### src/rtl/mem_bus_pkg.sv
// Shared types for the single-beat memory bus master
// and the requesters that feed it.
package mem_bus_pkg;

    localparam int TIMER_W    = 8;
    localparam int CMD_ADDR_W = 16;
    localparam int CMD_DATA_W = 32;

    typedef enum logic [1:0] {
        IDLE,
        ISSUE,
        WAIT_RD,
        RESP
    } master_state_t;

    typedef struct packed {
        logic                  write;
        logic [CMD_ADDR_W-1:0] addr;
        logic [CMD_DATA_W-1:0] wdata;
    } cmd_t;

endpackage

### src/rtl/mem_bus_master.sv
// Single-beat bus initiator: one command in, one strobe out, one response
// back. Reads wait for the target's valid under a bounded timer.
module mem_bus_master
    import mem_bus_pkg::*;
#(
    parameter int DATA_WIDTH = 32,
    parameter int ADDR_WIDTH = 16,
    parameter int TIMEOUT    = 15
) (
    input  logic                  clk,
    input  logic                  rst,
    input  logic                  cmd_valid,
    output logic                  cmd_ready,
    input  logic                  cmd_write,
    input  logic [ADDR_WIDTH-1:0] cmd_addr,
    input  logic [DATA_WIDTH-1:0] cmd_wdata,
    output logic                  rsp_valid,
    input  logic                  rsp_ready,
    output logic                  rsp_write,
    output logic [DATA_WIDTH-1:0] rsp_rdata,
    output logic                  rsp_error,
    output logic [ADDR_WIDTH-1:0] addr,
    output logic [DATA_WIDTH-1:0] wdata,
    output logic                  wen,
    output logic                  ren,
    input  logic [DATA_WIDTH-1:0] rdata,
    input  logic                  valid
);

    if (TIMEOUT < 1 || TIMEOUT > 255) begin : g_bad_timeout
        $error("mem_bus_master: TIMEOUT must be in 1..255");
    end

    localparam logic [TIMER_W-1:0] TIMER_LAST = TIMER_W'(TIMEOUT - 1);

    master_state_t state_q, state_d;
    logic                  op_write_q, op_write_d;
    logic [ADDR_WIDTH-1:0] addr_q, addr_d;
    logic [DATA_WIDTH-1:0] wdata_q, wdata_d;
    logic                  wen_q, wen_d;
    logic                  ren_q, ren_d;
    logic [TIMER_W-1:0]    timer_q, timer_d;
    logic                  rsp_valid_q, rsp_valid_d;
    logic                  rsp_write_q, rsp_write_d;
    logic [DATA_WIDTH-1:0] rsp_rdata_q, rsp_rdata_d;
    logic                  rsp_error_q, rsp_error_d;

    // Gated by rst so the requester sees no ready while reset is held.
    assign cmd_ready = (state_q == IDLE) && !rst;

    always_comb begin
        state_d     = state_q;
        op_write_d  = op_write_q;
        addr_d      = addr_q;
        wdata_d     = wdata_q;
        wen_d       = 1'b0;
        ren_d       = 1'b0;
        timer_d     = timer_q;
        rsp_valid_d = rsp_valid_q;
        rsp_write_d = rsp_write_q;
        rsp_rdata_d = rsp_rdata_q;
        rsp_error_d = rsp_error_q;
        unique case (state_q)
            IDLE: begin
                if (cmd_valid && cmd_ready) begin
                    op_write_d = cmd_write;
                    addr_d     = cmd_addr;
                    wdata_d    = cmd_wdata;
                    wen_d      = cmd_write;
                    ren_d      = !cmd_write;
                    state_d    = ISSUE;
                end
            end
            ISSUE: begin
                if (op_write_q) begin
                    rsp_valid_d = 1'b1;
                    rsp_write_d = 1'b1;
                    rsp_rdata_d = '0;
                    rsp_error_d = 1'b0;
                    state_d     = RESP;
                end else begin
                    timer_d = '0;
                    state_d = WAIT_RD;
                end
            end
            WAIT_RD: begin
                timer_d = timer_q + 1'b1;
                // A valid in the last timer cycle still counts as success.
                if (valid) begin
                    rsp_valid_d = 1'b1;
                    rsp_write_d = 1'b0;
                    rsp_rdata_d = rdata;
                    rsp_error_d = 1'b0;
                    state_d     = RESP;
                end else if (timer_q == TIMER_LAST) begin
                    rsp_valid_d = 1'b1;
                    rsp_write_d = 1'b0;
                    rsp_rdata_d = '0;
                    rsp_error_d = 1'b1;
                    state_d     = RESP;
                end
            end
            RESP: begin
                if (rsp_ready) begin
                    rsp_valid_d = 1'b0;
                    state_d     = IDLE;
                end
            end
            default: state_d = IDLE;
        endcase
    end

    always_ff @(posedge clk or posedge rst) begin
        if (rst) begin
            state_q     <= IDLE;
            op_write_q  <= 1'b0;
            addr_q      <= '0;
            wdata_q     <= '0;
            wen_q       <= 1'b0;
            ren_q       <= 1'b0;
            timer_q     <= '0;
            rsp_valid_q <= 1'b0;
            rsp_write_q <= 1'b0;
            rsp_rdata_q <= '0;
            rsp_error_q <= 1'b0;
        end else begin
            state_q     <= state_d;
            op_write_q  <= op_write_d;
            addr_q      <= addr_d;
            wdata_q     <= wdata_d;
            wen_q       <= wen_d;
            ren_q       <= ren_d;
            timer_q     <= timer_d;
            rsp_valid_q <= rsp_valid_d;
            rsp_write_q <= rsp_write_d;
            rsp_rdata_q <= rsp_rdata_d;
            rsp_error_q <= rsp_error_d;
        end
    end

    assign addr      = addr_q;
    assign wdata     = wdata_q;
    assign wen       = wen_q;
    assign ren       = ren_q;
    assign rsp_valid = rsp_valid_q;
    assign rsp_write = rsp_write_q;
    assign rsp_rdata = rsp_rdata_q;
    assign rsp_error = rsp_error_q;

endmodule

### config.mk
export PLATFORM = ihp-sg13g2
export DESIGN_NAME = mem_bus_master
export DESIGN_NICKNAME = d
export VERILOG_FILES = /design/src/rtl/mem_bus_pkg.sv /design/src/rtl/mem_bus_master.sv
export SDC_FILE = /design/constraint.sdc
export NUM_CORES = 1
export LEC_CHECK = 0
export BUFFER_PORTS_ARGS = -buffer_cell sg13g2_buf_2
export CAP_MARGIN = 20
export CORE_MARGIN = 20
export CORE_UTILIZATION = 50
export CTS_BUF_LIST = sg13g2_buf_8
export DETAILED_ROUTE_END_ITERATION = 16
export PLACE_DENSITY_LB_ADDON = 0.3
export SETUP_SLACK_MARGIN = 0.02
export SLEW_MARGIN = 20
export SYNTH_ARGS = -nofsm -noshare
export SYNTH_HDL_FRONTEND = slang
export SYNTH_SLANG_ARGS = --single-unit
export TNS_END_PERCENT = 1
### constraint.sdc
create_clock -name clk -period 2.5 [get_ports clk]
set_input_delay 0.5 -clock clk [delete_from_list [all_inputs] [get_ports clk]]
set_output_delay 0.5 -clock clk [all_outputs]
set_load 0.05 [all_outputs]
-- Word level (Yosys, flattened, before mapping)
Cells that the tools add are included.
Widths: inputs -> output; s select.
- bitwise gates (word level): 0
- eq/ne operators: 9
- multiplexer cells: 27
- multiply operators: 0
- reduce and logical (&&, ||, !) cells: 12
- add/sub/neg operators: 1
- $lt $le $gt $ge: 0
- divide/modulo/power cells: 0
- shift-type cells: 0
- operators with widths (operator ; number):
    $mux 32 ; 3
    $pmux 32 s2 ; 1
    $pmux 8 s2 ; 1
    $mux 1 ; 13
    $add 8x1->8 const B ; 1
    $eq 8x4->1 const B ; 1
    $mux 2 ; 4
    $mux 8 ; 1
    $pmux 2 s4 ; 1
    $ne 2x2->1 const B ; 3
    $reduce_and 3->1 ; 2
    $eq 2x2->1 const B ; 2
    $pmux 1 s2 ; 2
    $reduce_and 2->1 ; 2
    $reduce_and 4->1 ; 1
    $ne 3x3->1 const B ; 1
    $pmux 1 s3 ; 1
    $reduce_bool 3->1 ; 1
    $eq 2x1->1 const B ; 1
    $logic_and 1x1->1 ; 2
    $logic_not 1->1 ; 2
    $logic_not 2->1 ; 1
    $ne 2x1->1 const B ; 1
    $reduce_bool 2->1 ; 1
- memory bits (read-only): 0
- logic and storage cells: 60
- bits in latches: 0
- RAM bits: 0
- output and inout bits: 86
- register bits after elaboration: 96
- memories kept: 0

-- Depth between registers and ports, before layout
Gate-level depths: netlist of run 1.
- depth after elaboration: 5
- depth in mapped cells: 7
- gate-level depth less buffers: 4

-- Worst setup path before layout of run 1
No wires, ideal clock.
- kind: in2reg
- start point: in rst
- end point: reg addr_q[0] (netlist: addr[0])
- setup time: 121 ps
- path slack: 1099 ps
- arrival time: 1280 ps
- stages on the path: 5
- cell sequence: nor3_2 > nand2_1 > buf_2 > buf_2 > mux2_1
- longest elaborated chain between the ends: 4
- RTL lines (item ; line ; source):
    from (decl) ; mem_bus_master.sv:11 ; input logic rst,
    $logic_not 1->1 (no line) ; - ;
    $logic_and 1x1->1 ; mem_bus_master.sv:49 ; assign cmd_ready = (state_q == IDLE) && !rst;
    $logic_and 1x1->1 ; mem_bus_master.sv:65 ; if (cmd_valid && cmd_ready) begin
    $reduce_and 2->1 (no line) ; - ;
    to (signal assigned) ; mem_bus_master.sv:129 ; addr_q <= addr_d;
    to (decl) ; mem_bus_master.sv:38 ; logic [ADDR_WIDTH-1:0] addr_q, addr_d;
Every way passes these cells.
A chain may end at the register's enable or synchronous reset.

-- Final worst setup path of run 1
- start point: reg state_q[0]
- end point: reg rsp_rdata_q[13] (netlist: rsp_rdata[13])
- longest elaborated chain between the ends: 3
- elaborated cells between the ends (all ways): 7
- RTL lines (item ; line ; source):
    from (decl) ; mem_bus_master.sv:36 ; master_state_t state_q, state_d;
    from (signal assigned) ; mem_bus_master.sv:127 ; state_q <= state_d;
    $eq 2x2->1 / $eq 2x1->1 (equally long branches) ; mem_bus_master.sv:63 ; unique case (state_q)
    $ne 3x3->1 (no line), or another cell as far along ; - ;
    $reduce_and 3->1 (no line) ; - ;
    to (signal assigned) ; mem_bus_master.sv:136 ; rsp_rdata_q <= rsp_rdata_d;
    to (decl) ; mem_bus_master.sv:45 ; logic [DATA_WIDTH-1:0] rsp_rdata_q, rsp_rdata_d;
Several ways; a longest one is shown, not always the timed one.

==> results.sh, run 1 <==
export IMPL_synthCells=294
export IMPL_clockBufferDepth=2
export IMPL_cts_setup_buffers=0
export IMPL_grt_pass1_wl_mm=21.9
export IMPL_syn_avg_cell_area_um2=24.5
export IMPL_syn_nets=380
export IMPL_first_iter_violations=101
export IMPL_cp_required_ps=2610
export IMPL_die_w_um=160
export IMPL_synth_seq_area_share_pct=65.4
export IMPL_power_density_nw_per_um2=692
export IMPL_die_area_um2=25600
export IMPL_cts_root_buf="buf_8"
export IMPL_min_from="rsp_error$_DFFE_PP0P_"
export IMPL_die_h_um=160
export IMPL_p_sw_mw=2.07
export IMPL_drv_cap=0
export IMPL_ios=172
export IMPL_place_congestion=0.616
export IMPL_cts_clk_slew_worst_paths_ps=30
export IMPL_path_cells="buf_1, nor2b_2, and2_1, buf_1, buf_1, buf_1, and2_1, a21o_1"
export IMPL_grt_overflow=0
export IMPL_worst_pin_slew_ps=330
export IMPL_clock_power_share_pct=13.2
export IMPL_arrival_ps=1630
export IMPL_final_util_pct=65.5
export IMPL_intPower_mw=4.27
export IMPL_clock_sinks=96
export IMPL_start_kind="flop"
export IMPL_synthMuxAreaShare_pct=12.4
export IMPL_slowest_stage="dfrbpq_1"
export IMPL_critical_path_class="flop to flop"
export IMPL_r2r_slack_ps=980
export IMPL_cts_tree="built"
export IMPL_crit_fanout=8
export IMPL_routed_wl_mm=14.3
export IMPL_viasPerCell=5.45
export IMPL_yosys_area_top_type_share_pct=65.4
export IMPL_r2r_end="rsp_rdata[13]$_DFFE_PP0P_"
export IMPL_grt_pass1_vias=3157
export IMPL_crit_buf_inv=4
export IMPL_critPathMaxStageDelay_ps=240
export IMPL_synthTopCellsByArea="dfrbpq_1 (65%), mux2_1 (12%), a21o_1 (6.0%), and2_1 (4.4%), buf_4 (1.8%)"
export IMPL_n_antenna_cell=0
export IMPL_place_inst=485
export IMPL_placed_cell_area_um2=8770
export IMPL_num_vias=2738
export IMPL_rr_startpoint="state_q[0]$_DFFE_PP0P_"
export IMPL_dpl_hpwl_mm=12.0
export IMPL_p_leak_nw=375
export IMPL_clock_latency_ps=220
export IMPL_fmax_mhz=657
export IMPL_tns_ps=0
export IMPL_cpMostUsedCell="buf_1"
export IMPL_ctsHtreeMaxLevel=4
export IMPL_synth_comb_area_leader="multiplexers"
export IMPL_hold_path_class="flop to flop"
export IMPL_whs_ps=281
export IMPL_synthXorXnorAreaFrac_pct=0.605
export IMPL_drive_above_1_share_pct=39.2
export IMPL_p_seq_share_pct=51.3
export IMPL_grt_usage_pct=7.60
export IMPL_r2r_cells=8
export IMPL_ctsResizeCount=0
export IMPL_fillCellCount=648
export IMPL_fin_worst_skew_ps=2.61
export IMPL_swShare_pct=32.6
export IMPL_comb_power_share_pct=35.4
export IMPL_final_max_slew_viol_count=0
export IMPL_fin_nets=590
export IMPL_start_util_pct=51.4
export IMPL_hold_path_cell_count=2
export IMPL_peakVddDrop_v=0.00736
export IMPL_synthDistinctLibCells=30
export IMPL_wl_metal2_mm=7.19
export IMPL_syn_area_um2=7200
export IMPL_synth_compound_area_share_pct=8.47
export IMPL_n_tap_cell=0
export IMPL_dr_pass1_iters=4
export IMPL_ys_dominant_reg_cell="dfrbpq_1"
export IMPL_finalHoldViolations=0
export IMPL_wl_per_cell_um=28.5
export IMPL_syn_to_final_growth_pct=27.4
export IMPL_wl_metal3_mm=7.08
export IMPL_ys_warn_count=1
export IMPL_setup_violations=0
export IMPL_drv_fanout=1
export IMPL_yosys_area_share_simple_pct=9.28
export IMPL_end_kind="flop"
export IMPL_period_share_pct=60.9
export IMPL_row_count=31
export IMPL_fin_area_um2=9170
export IMPL_fin_cells=502
export IMPL_ys_ff_latch=96
export IMPL_status="complete, but fails checks"
export IMPL_synth_largest_area_cell="dfrbpq_1"
export IMPL_grt_setup_unrepaired="no"
export IMPL_drc=0
export IMPL_core_um2=14000
export IMPL_io_buffers=171
export IMPL_route_metal4_wl_um=52
export IMPL_ant_nets=0
export IMPL_min_period_ps=1520
export IMPL_crit_family="buffers and inverters"
export IMPL_maxSlewHeadroom_pct=86.8
export IMPL_startpoint="state_q[0]$_DFFE_PP0P_"
export IMPL_violations="max-fanout violations"
export IMPL_ctsHoldBuffers=0
export IMPL_numCtsBuffers=17
export IMPL_antenna_found_initial=0
export IMPL_grt_start_max_net_pins=17
export IMPL_hold_end="rsp_error$_DFFE_PP0P_"
cell usage in the layout, fill, tap and decap left out, types with 2 or more instances in the layout:
cell | synthesis | final
buf_2 | 2 | 173
dfrbpq_1 | 96 | 96
mux2_1 | 49 | 49
and2_1 | 35 | 35
a21o_1 | 34 | 34
buf_1 | 1 | 33
buf_8 | 4 | 17
nor2_1 | 9 | 9
a21oi_1 | 8 | 8
o21ai_1 | 6 | 6
inv_1 | 6 | 6
nand2_1 | 5 | 5
nor3_1 | 5 | 5
or2_1 | 3 | 3
nand2b_1 | 3 | 3
nand3_1 | 3 | 3
a22oi_1 | 2 | 2
and3_1 | 2 | 2
xnor2_1 | 2 | 2
metal layers:
layer / part of all wire (%) / vias up / GRT usage, %
Metal1: - / 1502 / -
Metal5: 0 / - / 0
Metal3: 49 / 16 / 13.5
Metal2: 50 / 1220 / 17.3
Metal4: 0.36 / 0 / 0
registers in the layout (all words and copies together) (netlist names):
signal and count:
rsp_rdata 32, wdata 32, addr 16, timer_q 8
state_q 2, op_write_q 1, ren 1, rsp_error 1
rsp_valid 1, rsp_write 1, wen 1
layout make-up:
class	count	area (um2)	area share [%]
Timing Repair Buffer	207	1820	19.9
Multi-Input combinational cell	176	2210	24.1
Clock buffer	17	401	4.37
Inverter	6	32.7	0.356
Sequential cell	96	4700	51.3
synth_stat cells (3+ instances only):
cell and number:
buf_8 4, a21oi_1 8, o21ai_1 6, nand3_1 3
and2_1 35, or2_1 3, dfrbpq_1 96, nand2_1 5
nor2_1 9, inv_1 6, mux2_1 49, nor3_1 5
buf_4 9, nand2b_1 3, a21o_1 34
kinds of logic (layout without fill, tap and decap cells):
group | count (synthesis) | after routing
AO/OA/AOI/OAI | 52 | 52
AND/OR/NAND/NOR | 72 | 72
buffers and inverters | 22 | 230
XOR/XNOR | 3 | 3
flip-flops | 96 | 96
multiplexers | 49 | 49
stage by stage:
| stage | setup WS (ps) | power [mW] |
|---|---|---|
| after detailed placement | 925 | 5.55 |
| after global placement | 939 | 5.51 |
| after CTS | 952 | 6.39 |
| after floorplan | 137 | 4.88 |
| final | 977 | 6.34 |
| after global routing | 803 | 6.60 |
worst min-delay path: stages (launching register included):
cell and delay [ps]:
dfrbpq_1 180, a21oi_1 40, nor2_1 30
power groups by stage:
stage	Sequential, mW	Combinational [mW]	Clock [mW]
floorplan	4.22	0.664	0
global placement	3.27	2.24	0
detailed placement	3.28	2.27	0
CTS	3.26	2.27	0.860
global route	3.31	2.37	0.911
finish	3.25	2.25	0.840
worst max path at each step:
stage               cells after the start                   endpoint
global placement                        7  rsp_rdata[13]$_DFFE_PP0P_
floorplan                               1        addr[0]$_DFFE_PP0P_
global route                            8  rsp_rdata[18]$_DFFE_PP0P_
detailed placement                      7  rsp_rdata[13]$_DFFE_PP0P_
finish                                  8  rsp_rdata[13]$_DFFE_PP0P_
CTS                                     8  rsp_rdata[18]$_DFFE_PP0P_
Power figures use the tool's default switching activity.
==> run 2: changes to the inputs <==
Clock period 2.5 ns to 1.5 ns, I/O delays scaled along.
==> run 2 against run 1 <==
The run still ends with max-fanout violations unresolved. Non-clock buffer count is 5 higher. Setup slack worse by 710 ps. Die area stayed put. Fmax is 24% higher. Total power is 67% higher. Register-to-register slack worse by 710 ps. Combinational power is 68% higher. Count of clock-buffer cells in the layout stayed put. Critical path depth is 2 lower. Cell count is 1.0% higher.
==> results.sh, run 2 (synthesis results as in run 1) <==
export IMPL_setup_ws_ps=268
export IMPL_grt_start_max_net_pins=17
export IMPL_peakVddDrop_v=0.0233
export IMPL_fillCellCount=654
export IMPL_ant_nets=0
export IMPL_worst_pin_slew_ps=322
export IMPL_wl_per_cell_um=29.3
export IMPL_start_kind="flop"
export IMPL_dpl_hpwl_mm=12.4
export IMPL_clock_latency_ps=220
export IMPL_grt_usage_pct=7.88
export IMPL_final_max_slew_viol_count=0
export IMPL_fmax_mhz=812
export IMPL_cts_root_buf="buf_8"
export IMPL_hold_path_class="primary input to flop"
export IMPL_tns_ps=0
export IMPL_grt_pass1_wl_mm=22.6
export IMPL_drv_fanout=1
export IMPL_min_period_ps=1230
export IMPL_num_vias=2847
export IMPL_die_w_um=160
export IMPL_setup_violations=0
export IMPL_core_um2=14000
export IMPL_start_util_pct=51.4
export IMPL_post_place_ws_ps=278
export IMPL_drc=0
export IMPL_critical_path_class="flop to flop"
export IMPL_crit_family="simple AND/OR/NAND/NOR gates"
export IMPL_cts_tree="built"
export IMPL_slowest_stage="and2_1"
export IMPL_end_kind="flop"
export IMPL_die_h_um=160
export IMPL_ctsHtreeMaxLevel=4
export IMPL_die_area_um2=25600
export IMPL_grt_overflow=0
export IMPL_regArea_um2=4700
export IMPL_wl_metal3_mm=6.93
export IMPL_power_density_nw_per_um2=1150
export IMPL_first_iter_violations=128
export IMPL_crit_buf_inv=2
export IMPL_io_buffers=171
export IMPL_drv_cap=0
export IMPL_grt_setup_unrepaired="no"
export IMPL_row_count=31
export IMPL_fin_nets=595
export IMPL_multiInputGateArea_um2=2210
export IMPL_viasPerCell=5.62
export IMPL_path_cells="buf_1, nor2b_2, and2_1, buf_1, and2_1, a21o_1"
export IMPL_drive_above_1_share_pct=39.4
export IMPL_final_cell_mix="buf_2 (174), dfrbpq_1 (96), mux2_1 (49)"
export IMPL_cp_required_ps=1600
export IMPL_routed_wl_mm=14.8
export IMPL_ios=172
export IMPL_arrival_ps=1340
export IMPL_antenna_found_initial=0
export IMPL_crit_fanout=8
export IMPL_finalHoldViolations=0
export IMPL_p_leak_nw=371
export IMPL_n_antenna_cell=0
export IMPL_syn_to_final_growth_pct=28.2
export IMPL_layout_commonest_cell="buf_2"
export IMPL_critPathMaxStageDelay_ps=220
export IMPL_cts_setup_buffers=0
export IMPL_clock_sinks=96
export IMPL_ctsResizeCount=0
export IMPL_status="complete, but fails checks"
export IMPL_place_congestion=0.581
export IMPL_dr_pass1_iters=4
export IMPL_n_tap_cell=0
export IMPL_cts_clk_slew_worst_paths_ps=30
export IMPL_final_util_pct=65.9
export IMPL_numCtsBuffers=17
export IMPL_violations="max-fanout violations"
export IMPL_fin_worst_skew_ps=5.42
export IMPL_grt_pass1_vias=3195
export IMPL_route_metal4_wl_um=199
export IMPL_wl_metal2_mm=7.70
export IMPL_period_share_pct=82.1
export IMPL_whs_ps=203
export IMPL_clockBufferDepth=2
export IMPL_maxSlewHeadroom_pct=87.2
export IMPL_ctsHoldBuffers=0
export IMPL_top_layer="Metal4"
run 2: cell types whose count changed in the layout (fill, tap and decap cells not counted):
cell,change
buf_2,+1
inv_1,-1
buf_8,+1
buf_1,+3
inv_2,+1
run 2: worst paths after layout:
| check | from | to | slack (ps) | depth (start not counted) |
|---|---|---|---|---|
| hold / removal | cmd_write | ren$_DFF_PP0_ | 200 | 2 |
| hold reg to reg | rsp_error$_DFFE_PP0P_ | rsp_error$_DFFE_PP0P_ | 300 | 2 |
| setup / recovery | state_q[0]$_DFFE_PP0P_ | rsp_rdata[26]$_DFFE_PP0P_ | 270 | 6 |
| min in group asynchronous | rst | ren$_DFF_PP0_ | 370 | 2 |
| max in group asynchronous | rst | addr[12]$_DFFE_PP0P_ | 680 | 4 |
| setup reg to reg | state_q[0]$_DFFE_PP0P_ | rsp_rdata[26]$_DFFE_PP0P_ | 270 | 6 |
run 2: layout make-up:
| cell class | instances | area share [%] |
|---|---|---|
| flip-flops and latches | 96 | 51.0 |
| multi-input cells | 176 | 24.0 |
| repair buffers | 212 | 20.4 |
| clock buffers | 17 | 4.35 |
| inverters | 6 | 0.374 |
run 2: worst reg2reg max path, delay by kind of cell (launching register included):
kind,cells,stage delay (ps)
and+or+nand+nor,3,520
buffers and inverters,2,310
DFF,1,210
AOI/OAI and AO/OA,1,70
run 2: metrics by stage:
stage / cells / instance area, um2 / total power [mW]
floorplan: 294 / 7200 / 8.13
global placement: 490 / 8830 / 9.20
detailed placement: 490 / 8830 / 9.29
CTS: 507 / 9230 / 10.7
global route: 507 / 9230 / 11.0
finish: 507 / 9230 / 10.6
run 2: per-layer routing:
layer / global-route usage, % / up-vias
Metal1: - / 1512
Metal2: 19.0 / 1303
Metal3: 13.2 / 32
Metal4: 0.0529 / 0
Metal5: 0 / -
run 2: where the power goes:
group / internal, mW / switching (mW)
Combinational: 1.30 / 2.50
Sequential: 5.01 / 0.422
Clock: 0.824 / 0.569
Total: 7.13 / 3.49
==> run 3: changes to the inputs <==
Settings changed: CORE_UTILIZATION 50 to 45.
Clock period 1.5 ns to 1.1 ns, I/O delays scaled along.
==> run 3 against run 2 <==
The flow still finishes with violations (max-fanout violations). Sequential power grew 35%. Clock power grew 37%. Setup slack worse by 210 ps. Critical endpoint is now rsp_rdata[0]$_DFFE_PP0P_. Register-to-register slack worse by 210 ps. Via count up 0.77%. Total power grew 38%. Critical path depth did not move. Cell count up 2.2%. Global-route usage is 0.70 points lower. First-iteration DRC count decreased by 11%. Clock skew decreased by 1.1 ps.
==> results.sh, run 3 (synthesis results as in run 1) <==
export IMPL_place_congestion=0.598
export IMPL_wl_metal2_mm=7.21
export IMPL_cts_root_buf="buf_8"
export IMPL_fin_cells=518
export IMPL_status="complete, but fails checks"
export IMPL_swShare_pct=32.5
export IMPL_row_count=32
export IMPL_intPower_mw=9.86
export IMPL_clock_power_share_pct=13.1
export IMPL_tns_ps=0
export IMPL_arrival_ps=1150
export IMPL_comb_power_share_pct=36.7
export IMPL_layout_commonest_cell="buf_2"
export IMPL_die_h_um=166
export IMPL_setup_violations=0
export IMPL_drv_cap=0
export IMPL_grt_start_max_net_pins=17
export IMPL_num_vias=2869
export IMPL_wl_per_cell_um=28.5
export IMPL_final_max_slew_viol_count=0
export IMPL_grt_setup_unrepaired="yes"
export IMPL_worst_pin_slew_ps=238
export IMPL_maxSlewHeadroom_pct=90.5
export IMPL_grt_usage_pct=7.19
export IMPL_n_antenna_cell=0
export IMPL_cp_required_ps=1210
export IMPL_start_kind="flop"
export IMPL_end_kind="flop"
export IMPL_fin_worst_skew_ps=4.27
export IMPL_cts_clk_slew_worst_paths_ps=30
export IMPL_ant_nets=0
export IMPL_clockBufferDepth=2
export IMPL_syn_to_final_growth_pct=31.0
export IMPL_n_tap_cell=0
export IMPL_p_seq_share_pct=50.2
export IMPL_crit_fanout=8
export IMPL_start_util_pct=47.1
export IMPL_drc=0
export IMPL_finalPower_mw=14.6
export IMPL_placed_cell_area_um2=8950
export IMPL_numCtsBuffers=17
export IMPL_finalHoldViolations=0
export IMPL_die_w_um=166
export IMPL_drive_above_1_share_pct=43.6
export IMPL_place_inst=501
export IMPL_fmax_mhz=956
export IMPL_ctsHtreeMaxLevel=4
export IMPL_ios=172
export IMPL_clock_latency_ps=230
export IMPL_wl_metal3_mm=7.36
export IMPL_power_density_nw_per_um2=1550
export IMPL_antenna_found_initial=0
export IMPL_fin_area_um2=9430
export IMPL_route_metal4_wl_um=189
export IMPL_peakVddDrop_v=0.0275
export IMPL_fin_nets=606
export IMPL_grt_pass1_wl_mm=22.3
export IMPL_critical_path_class="flop to flop"
export IMPL_dr_pass1_iters=4
export IMPL_ctsHoldBuffers=0
export IMPL_grt_pass1_vias=3222
export IMPL_io_buffers=171
export IMPL_p_leak_nw=438
export IMPL_final_cell_mix="buf_2 (187), dfrbpq_1 (94), mux2_1 (49)"
export IMPL_viasPerCell=5.54
export IMPL_min_period_ps=1050
export IMPL_core_um2=15300
export IMPL_routed_wl_mm=14.8
export IMPL_clock_sinks=96
export IMPL_p_sw_mw=4.75
export IMPL_grt_overflow=0
export IMPL_hold_path_class="primary input to flop"
export IMPL_die_area_um2=27700
export IMPL_first_iter_violations=114
export IMPL_cts_tree="built"
export IMPL_cts_setup_buffers=0
export IMPL_drv_fanout=1
export IMPL_dpl_hpwl_mm=12.2
export IMPL_violations="max-fanout violations"
export IMPL_whs_ps=116
export IMPL_period_share_pct=95.1
-- run 3: final cells by class --
type                    instances  area [um2]
flip-flops and latches         96        4710
fillers                       743        5840
clock buffers                  17         401
repair buffers                223        2060
inverters                       6        38.1
multi-input cells             176        2220
-- run 3: power by group through the flow --
stage / sequential (mW) / clock (mW) / combinational [mW]
CTS: 7.36 / 1.96 / 5.36
global route: 7.48 / 2.07 / 5.65
global placement: 7.38 / 0 / 5.28
finish: 7.34 / 1.91 / 5.36
detailed placement: 7.38 / 0 / 5.37
floorplan: 9.57 / 0 / 1.51
-- run 3: repair_timing --
action / 4_1_cts / 5_1_grt
setup endpoints to repair: 1 / 77
pin swaps: 0 / 3
cloned: 0 / 0
resized for setup: 1 / 13
-- run 3: worst max-delay path: stages, from the launching register on --
cell      delay (ps)
dfrbpq_1         180
or2_1            120
nor4_2           180
a21oi_2          100
buf_4            100
buf_2            110
a21o_1           130
-- run 3: stage by stage --
stage               worst slack, ps  util (%)
CTS                            23.0      61.3
detailed placement             43.7      58.6
global route                  -4.61      61.7
finish                         53.8      61.7
floorplan                     -70.2         -
global placement               61.1      58.6
-- run 3: layer usage --
layer	track usage, %	vias to the layer above	share of wire [%]
Metal1	-	1536	-
Metal2	16.3	1302	49
Metal3	12.8	31	50
Metal4	0	0	1.3
Metal5	0	-	0
-- run 3: final timing paths --
kind / from / endpoint / slack, ps / depth (start not counted)
min in group asynchronous: rst / rsp_valid$_DFFE_PP0P_ / 250 / 2
max in group asynchronous: rst / wdata[12]$_DFFE_PP0P_ / 500 / 4
max: timer_q[0]$_DFFE_PP0P_ / rsp_rdata[0]$_DFFE_PP0P_ / 50 / 6
min reg2reg: rsp_error$_DFFE_PP0P_ / rsp_error$_DFFE_PP0P_ / 310 / 2
max reg2reg: timer_q[0]$_DFFE_PP0P_ / rsp_rdata[0]$_DFFE_PP0P_ / 50 / 6
min: cmd_write / ren$_DFF_PP0_ / 120 / 2
